`config.mk`:
```
export PLATFORM = asap7
export DESIGN_NAME = light_phase_sequencer
export DESIGN_NICKNAME = d
export VERILOG_FILES = /design/src/rtl/light_phase_sequencer.sv
export SDC_FILE = /design/constraint.sdc
export NUM_CORES = 1
export LEC_CHECK = 0
export CAP_MARGIN = 20
export CORE_MARGIN = 3
export CORE_UTILIZATION = 55
export CORNER = TC
export DETAILED_ROUTE_END_ITERATION = 12
export DONT_BUFFER_PORTS = 1
export PLACE_DENSITY = 0.69
export SLEW_MARGIN = 40
export SYNTH_ARGS = -nofsm -noshare
export SYNTH_HDL_FRONTEND = slang
export SYNTH_SLANG_ARGS = --single-unit
```
`constraint.sdc`:
```
# times in ps, capacitances in fF
create_clock -name clk -period 460 [get_ports clk]
set_input_delay 23 -clock clk [delete_from_list [all_inputs] [get_ports clk]]
set_output_delay 23 -clock clk [all_outputs]
set_load 2 [all_outputs]
```
`src/rtl/light_phase_sequencer.sv`:
```
// Traffic light phase sequencer: min-green / yellow / all-red clearance around lane changes.
// Optional MAX_GREEN_EN macro forces a changeover to the next direction after MAX_GREEN cycles.
module light_phase_sequencer #(
  parameter int MIN_GREEN    = 20,
  parameter int YELLOW_TIME  = 4,
  parameter int ALL_RED_TIME = 2,
  parameter int CNT_W        = 8,
  parameter int MAX_GREEN    = 60
) (
  input  logic       clk,
  input  logic       rst,
  input  logic [7:0] laneRequest,
  output logic [7:0] green,
  output logic [7:0] yellow,
  output logic [7:0] red,
  output logic [1:0] activeDir,
  output logic       phaseChange
);

  typedef enum logic [1:0] {
    ST_ALL_RED = 2'd0,
    ST_GREEN   = 2'd1,
    ST_YELLOW  = 2'd2
  } state_t;

  localparam logic [CNT_W-1:0] AR_LAST  = CNT_W'(ALL_RED_TIME - 1);
  localparam logic [CNT_W-1:0] MIN_LAST = CNT_W'(MIN_GREEN - 1);
  localparam logic [CNT_W-1:0] Y_LAST   = CNT_W'(YELLOW_TIME - 1);

  if (MIN_GREEN < 1 || YELLOW_TIME < 1 || ALL_RED_TIME < 1 ||
      MAX_GREEN <= MIN_GREEN || MAX_GREEN >= (1 << CNT_W) ||
      MIN_GREEN >= (1 << CNT_W) || YELLOW_TIME >= (1 << CNT_W) ||
      ALL_RED_TIME >= (1 << CNT_W)) begin : g_param_check
    $error("light_phase_sequencer: illegal timing parameters");
  end

  state_t           state_q, state_d;
  logic [CNT_W-1:0] cnt_q, cnt_d;
  logic [1:0]       cur_q, cur_d;
  logic [1:0]       pend_q, pend_d;
  logic             served_q, served_d;
  logic [7:0]       green_q, green_d;
  logic [7:0]       yellow_q, yellow_d;
  logic [7:0]       red_q;
  logic [1:0]       active_q, active_d;
  logic             phase_q, phase_d;

  logic [7:0] pair_mask [4];
  logic [3:0] req_hit;
  logic       req_valid;
  logic [1:0] req_dir;

  // Lane pair masks and exact-match request decode; anything else is "no request".
  for (genvar gi = 0; gi < 4; gi++) begin : g_pair
    assign pair_mask[gi] = 8'h03 << (2 * gi);
    assign req_hit[gi]   = (laneRequest == pair_mask[gi]);
  end

  assign req_valid = |req_hit;

  always_comb begin
    req_dir = 2'd0;
    for (int i = 0; i < 4; i++) begin
      if (req_hit[i]) req_dir = 2'(i);
    end
  end

  always_comb begin
    state_d  = state_q;
    cnt_d    = cnt_q;
    cur_d    = cur_q;
    pend_d   = pend_q;
    served_d = served_q;
    case (state_q)
      ST_ALL_RED: begin
        if (cnt_q != AR_LAST) begin
          cnt_d = cnt_q + 1'b1;
        end else if (served_q) begin
          state_d = ST_GREEN;
          cnt_d   = '0;
          cur_d   = pend_q;
        end else if (req_valid) begin
          state_d = ST_GREEN;
          cnt_d   = '0;
          cur_d   = req_dir;
          pend_d  = req_dir;
        end
      end
      ST_GREEN: begin
`ifdef MAX_GREEN_EN
        if (cnt_q >= MIN_LAST && req_valid && req_dir != cur_q) begin
          state_d = ST_YELLOW;
          cnt_d   = '0;
          pend_d  = req_dir;
        end else if (cnt_q == CNT_W'(MAX_GREEN - 1)) begin
          // Forced rotation N->E->S->W->N regardless of the request.
          state_d = ST_YELLOW;
          cnt_d   = '0;
          pend_d  = cur_q + 2'd1;
        end else begin
          cnt_d = cnt_q + 1'b1;
        end
`else
        if (cnt_q != MIN_LAST) begin
          cnt_d = cnt_q + 1'b1;
        end else if (req_valid && req_dir != cur_q) begin
          state_d = ST_YELLOW;
          cnt_d   = '0;
          pend_d  = req_dir;
        end
`endif
      end
      ST_YELLOW: begin
        if (cnt_q == Y_LAST) begin
          state_d  = ST_ALL_RED;
          cnt_d    = '0;
          served_d = 1'b1;
        end else begin
          cnt_d = cnt_q + 1'b1;
        end
      end
      default: begin
        state_d = ST_ALL_RED;
        cnt_d   = '0;
      end
    endcase
  end

  // Light outputs are registered from the next state so they change with the state.
  always_comb begin
    green_d  = (state_d == ST_GREEN)  ? pair_mask[cur_d] : 8'h00;
    yellow_d = (state_d == ST_YELLOW) ? pair_mask[cur_d] : 8'h00;
    phase_d  = (state_d == ST_GREEN) && (state_q != ST_GREEN);
    active_d = phase_d ? cur_d : active_q;
  end

  always_ff @(posedge clk) begin
    if (rst) begin
      state_q  <= ST_ALL_RED;
      cnt_q    <= '0;
      cur_q    <= 2'd0;
      pend_q   <= 2'd0;
      served_q <= 1'b0;
      green_q  <= 8'h00;
      yellow_q <= 8'h00;
      red_q    <= 8'hFF;
      active_q <= 2'd0;
      phase_q  <= 1'b0;
    end else begin
      state_q  <= state_d;
      cnt_q    <= cnt_d;
      cur_q    <= cur_d;
      pend_q   <= pend_d;
      served_q <= served_d;
      green_q  <= green_d;
      yellow_q <= yellow_d;
      red_q    <= ~(green_d | yellow_d);
      active_q <= active_d;
      phase_q  <= phase_d;
    end
  end

  assign green       = green_q;
  assign yellow      = yellow_q;
  assign red         = red_q;
  assign activeDir   = active_q;
  assign phaseChange = phase_q;

endmodule

```
==> results of run 1 <==
## cells by family after synthesis
group | count (synthesis)
xor gates and xnor gates | 3
buffers and inverters | 44
DFF | 30
AOI/OAI and AO/OA | 34
and+or+nand+nor | 72
## critical path: stages, from the launching register on
cell and delay, ps:
DFFHQNx1 67, AND5x1 51, AND3x1 44, NAND2x1 30, AO21x1 31, OA21x2 20
AOI211x1 55, AND2x2 33
## layout make-up
cell class | instances | area (um2) | share of cell area (%)
clock buffer | 8 | 0.758 | 3.28
multi-input combinational | 109 | 11.0 | 47.5
sequential | 30 | 8.75 | 37.8
tap | 44 | 1.28 | 5.55
timing repair buffer | 3 | 0.219 | 0.945
inverter | 26 | 1.14 | 4.91
## flip-flops by register name, indices dropped and copies added (netlist names)
name	cells
activeDir	2
cnt_q	8
cur_q	2
green	4
pend_q	2
phaseChange	1
red	4
served_q	1
state_q	2
yellow	4
## stage by stage
step	utilization, %	power, uW	setup WS [ps]	cells	hold slack, ps
floorplan	-	95.2	153	183	41.9
global placement	59.1	95.6	121	209	18.8
detailed placement	59.1	95.6	117	209	19.1
CTS	61.7	145	117	220	2.41
global route	61.7	148	103	220	4.82
finish	61.7	144	115	220	5.38
## report_power, final
part | leakage (uW) | internal, uW | total (uW) | switching (uW)
clock network | 0.000853 | 26.1 | 51.5 | 25.4
registers | 0.00655 | 77.9 | 79.1 | 1.26
logic | 0.0133 | 6.84 | 13.8 | 6.93
total | 0.0207 | 111 | 144 | 33.5
## metal layers
| metal | vias to the layer above | GRT usage (%) | routed length, um |
|---|---|---|---|
| M1 | 576 | - | - |
| M2 | 705 | 6.55 | 155 |
| M3 | 83 | 4.93 | 149 |
| M4 | 19 | 2.04 | 41 |
| M5 | 0 | 1.28 | 19 |
| M6 | 0 | 0 | 0 |
| M7 | - | 0 | 0 |
## worst min-delay path by stage
stage / start / to / slack, ps / cells past startpoint
6_report: rst / cnt_q[2] / 5 / 2
5_1_grt: rst / cnt_q[2] / 5 / 2
4_1_cts: rst / cnt_q[2] / 2 / 2
3_5_place_dp: rst / served_q / 19 / 1
3_3_place_gp: rst / served_q / 19 / 1
2_1_floorplan: rst / served_q / 42 / 2
## cell usage after synthesis, types with 2 or more instances
library cell / count / share of area [%]
NOR2x1: 11 / 4.3
AOI21x1: 3 / 1.6
AO21x1: 4 / 1.6
OAI21x1: 8 / 4.2
OR3x1: 5 / 2.0
AND3x1: 11 / 4.3
OA21x2: 7 / 3.2
OA211x2: 4 / 2.1
INVx1: 26 / 5.1
DFFHQNx1: 30 / 39
BUFx2: 15 / 4.9
XOR2x2: 2 / 1.4
NAND2x1: 12 / 4.7
OR4x1: 7 / 3.2
AND2x2: 15 / 5.9
AO32x1: 2 / 1.0
OA22x2: 3 / 2.0
OR2x2: 7 / 2.7
BUFx3: 2 / 0.78
## repair_timing
item                       CTS  global route
hold buffers                 3             0
hold endpoints to repair     4             0
setup endpoints to repair    0             0
resized for setup            0             0
==> results.sh, run 1 <==
export IMPL_io_pins=37
export IMPL_drc=0
export IMPL_cellPowerDensity_mw_per_mm2=6240
export IMPL_via_per_inst=6.29
export IMPL_clk_pin_slew_ps=27
export IMPL_clock_fmax_mhz=2900
export IMPL_crit_path_start_kind="flop"
export IMPL_first_pass_iters=2
export IMPL_synth_comb_area_leader="simple AND/OR/NAND/NOR gates"
export IMPL_htree_levels=2
export IMPL_grt_total_usage_pct=2.99
export IMPL_routedWlPerCell_um=1.66
export IMPL_synth_fp_nets=193
export IMPL_hp_class="input pin to flop"
export IMPL_ys_seq_elements=30
export IMPL_max_vdd_ir_drop_mv=2.20
export IMPL_rrSetupSlack_ps=115
export IMPL_nets=185
export IMPL_nFillCells=196
export IMPL_dieArea_um2=153
export IMPL_ctsLongestPathBuffers=2
export IMPL_syn_instance_count=183
export IMPL_grt_max_degree=12
export IMPL_cp_data_arrival_time_ps=383
export IMPL_worst_slew_pin_slew_ps=112
export IMPL_cts_buffers_inserted=5
export IMPL_final_cell_area_um2=23.1
export IMPL_timing_rr_end="green[1]"
export IMPL_seq_area_frac_synth_pct=39.2
export IMPL_layout_commonest_cell="DFFHQNx1"
export IMPL_die_w_um=12.4
export IMPL_setup_worst_path_start="cnt_q[5]"
export IMPL_endpoint="green[1]"
export IMPL_required_ps=498
export IMPL_dieHeight_um=12.4
export IMPL_layout_min_cycle_time_ps=345
export IMPL_cap_violations=0
export IMPL_ant_nets=0
export IMPL_coreArea_um2=37.5
export IMPL_postSynthAreaPerCell_um2=0.122
export IMPL_grt_first_pass_wirelength_um=587
export IMPL_ys_async_sr_fraction_pct=0
export IMPL_cts_tree="built"
export IMPL_status="complete, no violations"
export IMPL_setup_viol_count_final=0
export IMPL_post_cts_setup_buffers=0
export IMPL_gp_congestion=0.505
export IMPL_synth_compound_area_share_pct=17.8
export IMPL_initial_core_util_pct=59.4
export IMPL_worst_r2r_path_depth=7
export IMPL_synthSimpleGateAreaFrac_pct=29.4
export IMPL_vias=1383
export IMPL_synth_xor_area_share_pct=2.16
export IMPL_n_antenna_cell=0
export IMPL_yosysUniqueCellTypes=28
export IMPL_final_cell_mix="30 x DFFHQNx1, 26 x INVx1, 15 x AND2x2"
export IMPL_maxSlewHeadroom_pct=64.9
export IMPL_ys_warn_count=1
export IMPL_drt_iter0_markers=32
export IMPL_skew_ps=3.90
export IMPL_period_share_pct=75.0
export IMPL_dpl_instance_area_um2=22.2
export IMPL_layout_drive_gt1_share_pct=29.0
export IMPL_syn2layout_area_growth_pct=3.79
export IMPL_io_buffers=0
export IMPL_std_cell_rows=22
export IMPL_synthAdderAreaFrac_pct=0
export IMPL_p_leak_uw=0.0207
export IMPL_crit_fanout=9
export IMPL_criticalPathCategory="flop to flop"
export IMPL_post_dp_hpwl_um=294
export IMPL_synth_area_um2=22.3
export IMPL_end_kind="flop"
export IMPL_cts_sinks=30
export IMPL_routed_wl_um=366
export IMPL_rr_startpoint="cnt_q[5]"
export IMPL_clock_root_buffer="BUFx2"
export IMPL_synth_ff_type="DFFHQNx1"
export IMPL_drv_slew=0
export IMPL_rsz0062_at_grt="no"
export IMPL_grt_pass1_vias=1243
export IMPL_hold_viol_final=0
export IMPL_grt_remaining_overflow=0
export IMPL_clock_latency_ps=49
export IMPL_tns_ps=0
(Power assumes the default switching activity.)
==> run 2: changes to the inputs <==
==> constraint.sdc (replaced) <==
# times in ps, capacitances in fF
create_clock -name clk -period 350 [get_ports clk]
set_input_delay 17.5 -clock clk [delete_from_list [all_inputs] [get_ports clk]]
set_output_delay 17.5 -clock clk [all_outputs]
set_load 2 [all_outputs]
==> results.sh, run 2 (same netlist as run 1, synthesis figures left out) <==
export IMPL_status="complete, no violations"
export IMPL_ctsLongestPathBuffers=2
export IMPL_initial_core_util_pct=59.4
export IMPL_std_cell_rows=22
export IMPL_grt_first_pass_wirelength_um=612
export IMPL_routed_wl_m3_um=169
export IMPL_htree_levels=2
export IMPL_routed_wl_um=375
export IMPL_coreArea_um2=37.5
export IMPL_power_switching_uw=47.8
export IMPL_p_int_uw=172
export IMPL_critPathBufInv=1
export IMPL_layout_drive_gt1_share_pct=31.7
export IMPL_drv_slew=0
export IMPL_seq_power_share_pct=46.9
export IMPL_io_buffers=0
export IMPL_final_cell_mix="30 x DFFHQNx1, 26 x INVx1, 15 x AND2x2"
export IMPL_maxSlewHeadroom_pct=67.0
export IMPL_drc=0
export IMPL_m4_length_um=33
export IMPL_criticalPathCategory="flop to flop"
export IMPL_hold_viol_final=0
export IMPL_dieHeight_um=12.4
export IMPL_holdWs_ps=7.56
export IMPL_nets=192
export IMPL_rrSetupSlack_ps=19
export IMPL_hp_class="input pin to flop"
export IMPL_cts_tree="built"
export IMPL_grt_pass1_vias=1363
export IMPL_pwr_share_comb_pct=9.3
export IMPL_ant_nets=0
export IMPL_period_share_pct=94.6
export IMPL_skew_ps=4.22
export IMPL_vias=1374
export IMPL_end_kind="flop"
export IMPL_gp_congestion=0.503
export IMPL_first_pass_iters=4
export IMPL_grt_remaining_overflow=0
export IMPL_p_leak_uw=0.0226
export IMPL_syn2layout_area_growth_pct=8.17
export IMPL_grt_max_degree=12
export IMPL_worst_slew_pin_slew_ps=106
export IMPL_required_ps=396
export IMPL_max_vdd_ir_drop_mv=3.03
export IMPL_clock_fmax_mhz=3020
export IMPL_finalPower_uw=220
export IMPL_cp_data_arrival_time_ps=377
export IMPL_io_pins=37
export IMPL_m2_length_um=160
export IMPL_tns_ps=0
export IMPL_n_antenna_cell=0
export IMPL_cap_violations=0
export IMPL_cts_sinks=30
export IMPL_crit_path_start_kind="flop"
export IMPL_largest_reg_flops=8
export IMPL_die_w_um=12.4
export IMPL_setup_viol_count_final=0
export IMPL_clock_latency_ps=51
export IMPL_post_dp_hpwl_um=311
export IMPL_cts_buffers_inserted=5
export IMPL_grt_total_usage_pct=3.10
export IMPL_crit_chain="AND5x1 -> AND3x1 -> NAND2x1 -> AO21x1 -> OA21x2 -> AOI211x1 -> BUFx3 -> OAI21x1"
export IMPL_ctsResizeCount=0
export IMPL_rsz0062_at_grt="no"
export IMPL_cellPowerDensity_mw_per_mm2=9130
export IMPL_slowest_stage="DFFHQNx1"
export IMPL_drt_iter0_markers=17
export IMPL_via_per_inst=6.05
export IMPL_p_sw_share_pct=21.7
export IMPL_critical_path_top_delay_family="compound AO/OA/AOI/OAI gates"
export IMPL_crit_fanout=9
export IMPL_dieArea_um2=153
export IMPL_largest_register="cnt_q"
export IMPL_clk_pin_slew_ps=31
export IMPL_p_clk_share_pct=43.8
export IMPL_clock_root_buffer="BUFx2"
export IMPL_critPathMaxStageDelay_ps=68
export IMPL_layout_min_cycle_time_ps=331
export IMPL_routedWlPerCell_um=1.65
export IMPL_layout_commonest_cell="DFFHQNx1"
==> run 2: final cells by class <==
| class | count | area [um2] |
|---|---|---|
| clock buffer | 8 | 1.12 |
| inverter | 26 | 1.14 |
| sequential | 30 | 8.75 |
| timing repair buffer | 10 | 0.831 |
| tap | 44 | 1.28 |
| fill | 203 | 13.4 |
| multi-input combinational | 109 | 11.0 |
==> run 2: worst min-delay path, delay by kind of cell <==
family,cells,cell delay [ps]
compound gates,2,30
simple gates,2,28
==> run 2: per-layer routing <==
metal / up-vias / part of all wire [%] / global-route usage, %
M1: 590 / - / -
M2: 709 / 43 / 6.33
M3: 58 / 45 / 5.89
M4: 17 / 8.8 / 2.01
M5: 0 / 3.2 / 0.904
M6: 0 / 0 / 0
M7: - / 0 / 0
==> run 2: repair_timing <==
| action | 4_1_cts | 5_1_grt |
|---|---|---|
| setup buffers | 0 | 0 |
| hold buffers | 3 | 0 |
| hold endpoints to repair | 9 | 0 |
==> run 2: through the flow <==
stage               worst slack [ps]  instance area [um2]  util (%)  instances
floorplan                       45.8                 22.3         -        183
global placement                29.0                 22.8      60.7        216
detailed placement              21.7                 22.8      60.7        216
CTS                             17.6                 24.1      64.3        227
global route                    6.84                 24.1      64.3        227
finish                          18.9                 24.1      64.3        227
==> run 2: final timing paths <==
kind,from,to,cells past startpoint
hold reg to reg,cnt_q[6],cnt_q[6],2
setup reg to reg,cnt_q[5],red[5],8
setup / recovery,cnt_q[5],red[5],8
hold / removal,laneRequest[5],pend_q[1],4
==> run 2: power by group through the flow <==
stage / combinational [uW] / sequential (uW) / clock [uW]
finish: 20.5 / 103 / 96.5
global route: 21.3 / 103 / 101
CTS: 20.4 / 103 / 97.4
detailed placement: 19.6 / 108 / 0
global placement: 19.6 / 108 / 0
floorplan: 17.0 / 108 / 0
==> run 3: changes to the inputs <==
--- a/config.mk
+++ b/config.mk
@@ -12,6 +12,7 @@
 export DETAILED_ROUTE_END_ITERATION = 12
 export DONT_BUFFER_PORTS = 1
 export PLACE_DENSITY = 0.69
+export SETUP_SLACK_MARGIN = 30.0
 export SLEW_MARGIN = 40
 export SYNTH_ARGS = -nofsm -noshare
 export SYNTH_HDL_FRONTEND = slang
==> results.sh, run 3 (same netlist as run 1, synthesis figures left out) <==
export IMPL_status="complete, no violations"
export IMPL_crit_chain="AND5x1 -> AND3x1 -> BUFx3 -> AND2x2 -> AND3x1 -> OA22x2 -> OA21x2 -> AND3x1"
export IMPL_drv_slew=0
export IMPL_layout_drive_gt1_share_pct=33.5
export IMPL_crit_fanout=5
export IMPL_nets=197
export IMPL_layout_commonest_cell="DFFHQNx1"
export IMPL_ctsResizeCount=0
export IMPL_required_ps=392
export IMPL_gp_congestion=0.503
export IMPL_pre_cts_ws_ps=21.7
export IMPL_critPathBufInv=1
export IMPL_worst_slack_ps=38.7
export IMPL_grt_remaining_overflow=0
export IMPL_cp_data_arrival_time_ps=353
export IMPL_coreArea_um2=37.5
export IMPL_period_share_pct=88.9
export IMPL_maxSlewHeadroom_pct=69.7
export IMPL_cts_buffers_inserted=5
export IMPL_rsz0062_at_grt="no"
export IMPL_crit_path_start_kind="flop"
export IMPL_ant_nets=0
export IMPL_grt_pass1_vias=1369
export IMPL_largest_reg_flops=8
export IMPL_critPathMaxStageDelay_ps=65
export IMPL_routedWlPerCell_um=1.63
export IMPL_p_clk_share_pct=43.9
export IMPL_dp_cells=216
export IMPL_top_layer="M5"
export IMPL_post_dp_hpwl_um=311
export IMPL_via_per_inst=6.12
export IMPL_die_w_um=12.4
export IMPL_final_cells=232
export IMPL_routed_wl_m3_um=172
export IMPL_n_antenna_cell=0
export IMPL_ctsLongestPathBuffers=2
export IMPL_initial_core_util_pct=59.4
export IMPL_power_switching_uw=48.1
export IMPL_drt_iter0_markers=22
export IMPL_final_util_pct=65.6
export IMPL_cap_violations=0
export IMPL_first_pass_iters=4
export IMPL_finalPower_uw=221
export IMPL_grt_first_pass_wirelength_um=615
export IMPL_grt_max_degree=12
export IMPL_io_buffers=0
export IMPL_htree_levels=2
export IMPL_p_leak_uw=0.0238
export IMPL_clock_latency_ps=51
export IMPL_pwr_share_comb_pct=9.3
export IMPL_final_cell_mix="30 x DFFHQNx1, 26 x INVx1, 15 x AND2x2"
export IMPL_clock_fmax_mhz=3210
export IMPL_std_cell_rows=22
export IMPL_setup_viol_count_final=0
export IMPL_tns_ps=0
export IMPL_dieHeight_um=12.4
export IMPL_grt_total_usage_pct=3.12
export IMPL_seq_power_share_pct=46.8
export IMPL_hp_class="input pin to flop"
export IMPL_vias=1419
export IMPL_p_sw_share_pct=21.8
export IMPL_cts_tree="built"
export IMPL_end_kind="flop"
export IMPL_max_vdd_ir_drop_mv=3.03
export IMPL_layout_min_cycle_time_ps=311
export IMPL_largest_register="cnt_q"
export IMPL_drc=0
export IMPL_cts_sinks=30
export IMPL_skew_ps=4.30
export IMPL_critical_path_top_delay_family="simple AND/OR/NAND/NOR gates"
export IMPL_syn2layout_area_growth_pct=10.4
export IMPL_dieArea_um2=153
export IMPL_m2_length_um=161
export IMPL_routed_wl_um=379
export IMPL_cp_common_cell="AND3x1"
export IMPL_criticalPathCategory="flop to flop"
export IMPL_io_pins=37
export IMPL_cellPowerDensity_mw_per_mm2=8960
export IMPL_p_int_uw=173
export IMPL_clk_pin_slew_ps=31
export IMPL_worst_slew_pin_slew_ps=97.0
export IMPL_clock_root_buffer="BUFx2"
export IMPL_slowest_stage="DFFHQNx1"
export IMPL_hold_viol_final=0
export IMPL_m4_length_um=33
run 3: cell count changes in the layout (fill, tap and decap cells not counted), sizes merged:
cell / before / now
BUF: 18 / 23
run 3: power by group through the flow:
stage	Clock, uW	Combinational, uW	Sequential (uW)
after floorplan	0	17.0	108
after global placement	0	19.6	108
after detailed placement	0	19.6	108
after CTS	97.4	20.6	103
after global routing	101	21.5	103
final	96.8	20.6	103
run 3: final timing paths:
check	slack (ps)	from	depth (start not counted)	to
setup reg to reg	39	cnt_q[5]	8	cnt_q[4]
hold / removal	7	laneRequest[5]	4	pend_q[1]
setup / recovery	39	cnt_q[5]	8	cnt_q[4]
hold reg to reg	69	cnt_q[6]	2	cnt_q[6]
run 3: cell type report:
| class | count | area, um2 |
|---|---|---|
| Inverter | 26 | 1.14 |
| Clock buffer | 8 | 1.12 |
| Tap cell | 44 | 1.28 |
| Multi-Input combinational cell | 109 | 11.0 |
| Fill cell | 199 | 12.9 |
| Timing Repair Buffer | 15 | 1.33 |
| Sequential cell | 30 | 8.75 |
run 3: metal layers:
layer  global-route usage (%)  up-vias
M1                          -      600
M2                       6.47      740
M3                       5.87       62
M4                       1.99       17
M5                      0.904        0
M6                          0        0
M7                          0        -
run 3: what timing repair did:
action                                 in CTS  in global routing
setup buffers                               3                  2
setup endpoints to repair                   5                  6
pin swaps                                   1                  0
endpoints found under the hold margin      12                  0
hold buffers                                3                  0
run 3: metrics by stage:
stage	hold WS, ps	cell area (um2)
3_5_place_dp	13.3	22.8
5_1_grt	4.79	24.6
2_1_floorplan	36.4	22.3
6_report	7.20	24.6
3_3_place_gp	13.3	22.8
4_1_cts	5.61	24.4
run 3: worst reg2reg max path: cells and delay by family, from the launching register on:
| kind | cells | stage delay (ps) |
|---|---|---|
| buffers and inverters | 1 | 24 |
| AOI/OAI and AO/OA | 2 | 52 |
| and+or+nand+nor | 5 | 160 |
| DFF | 1 | 65 |
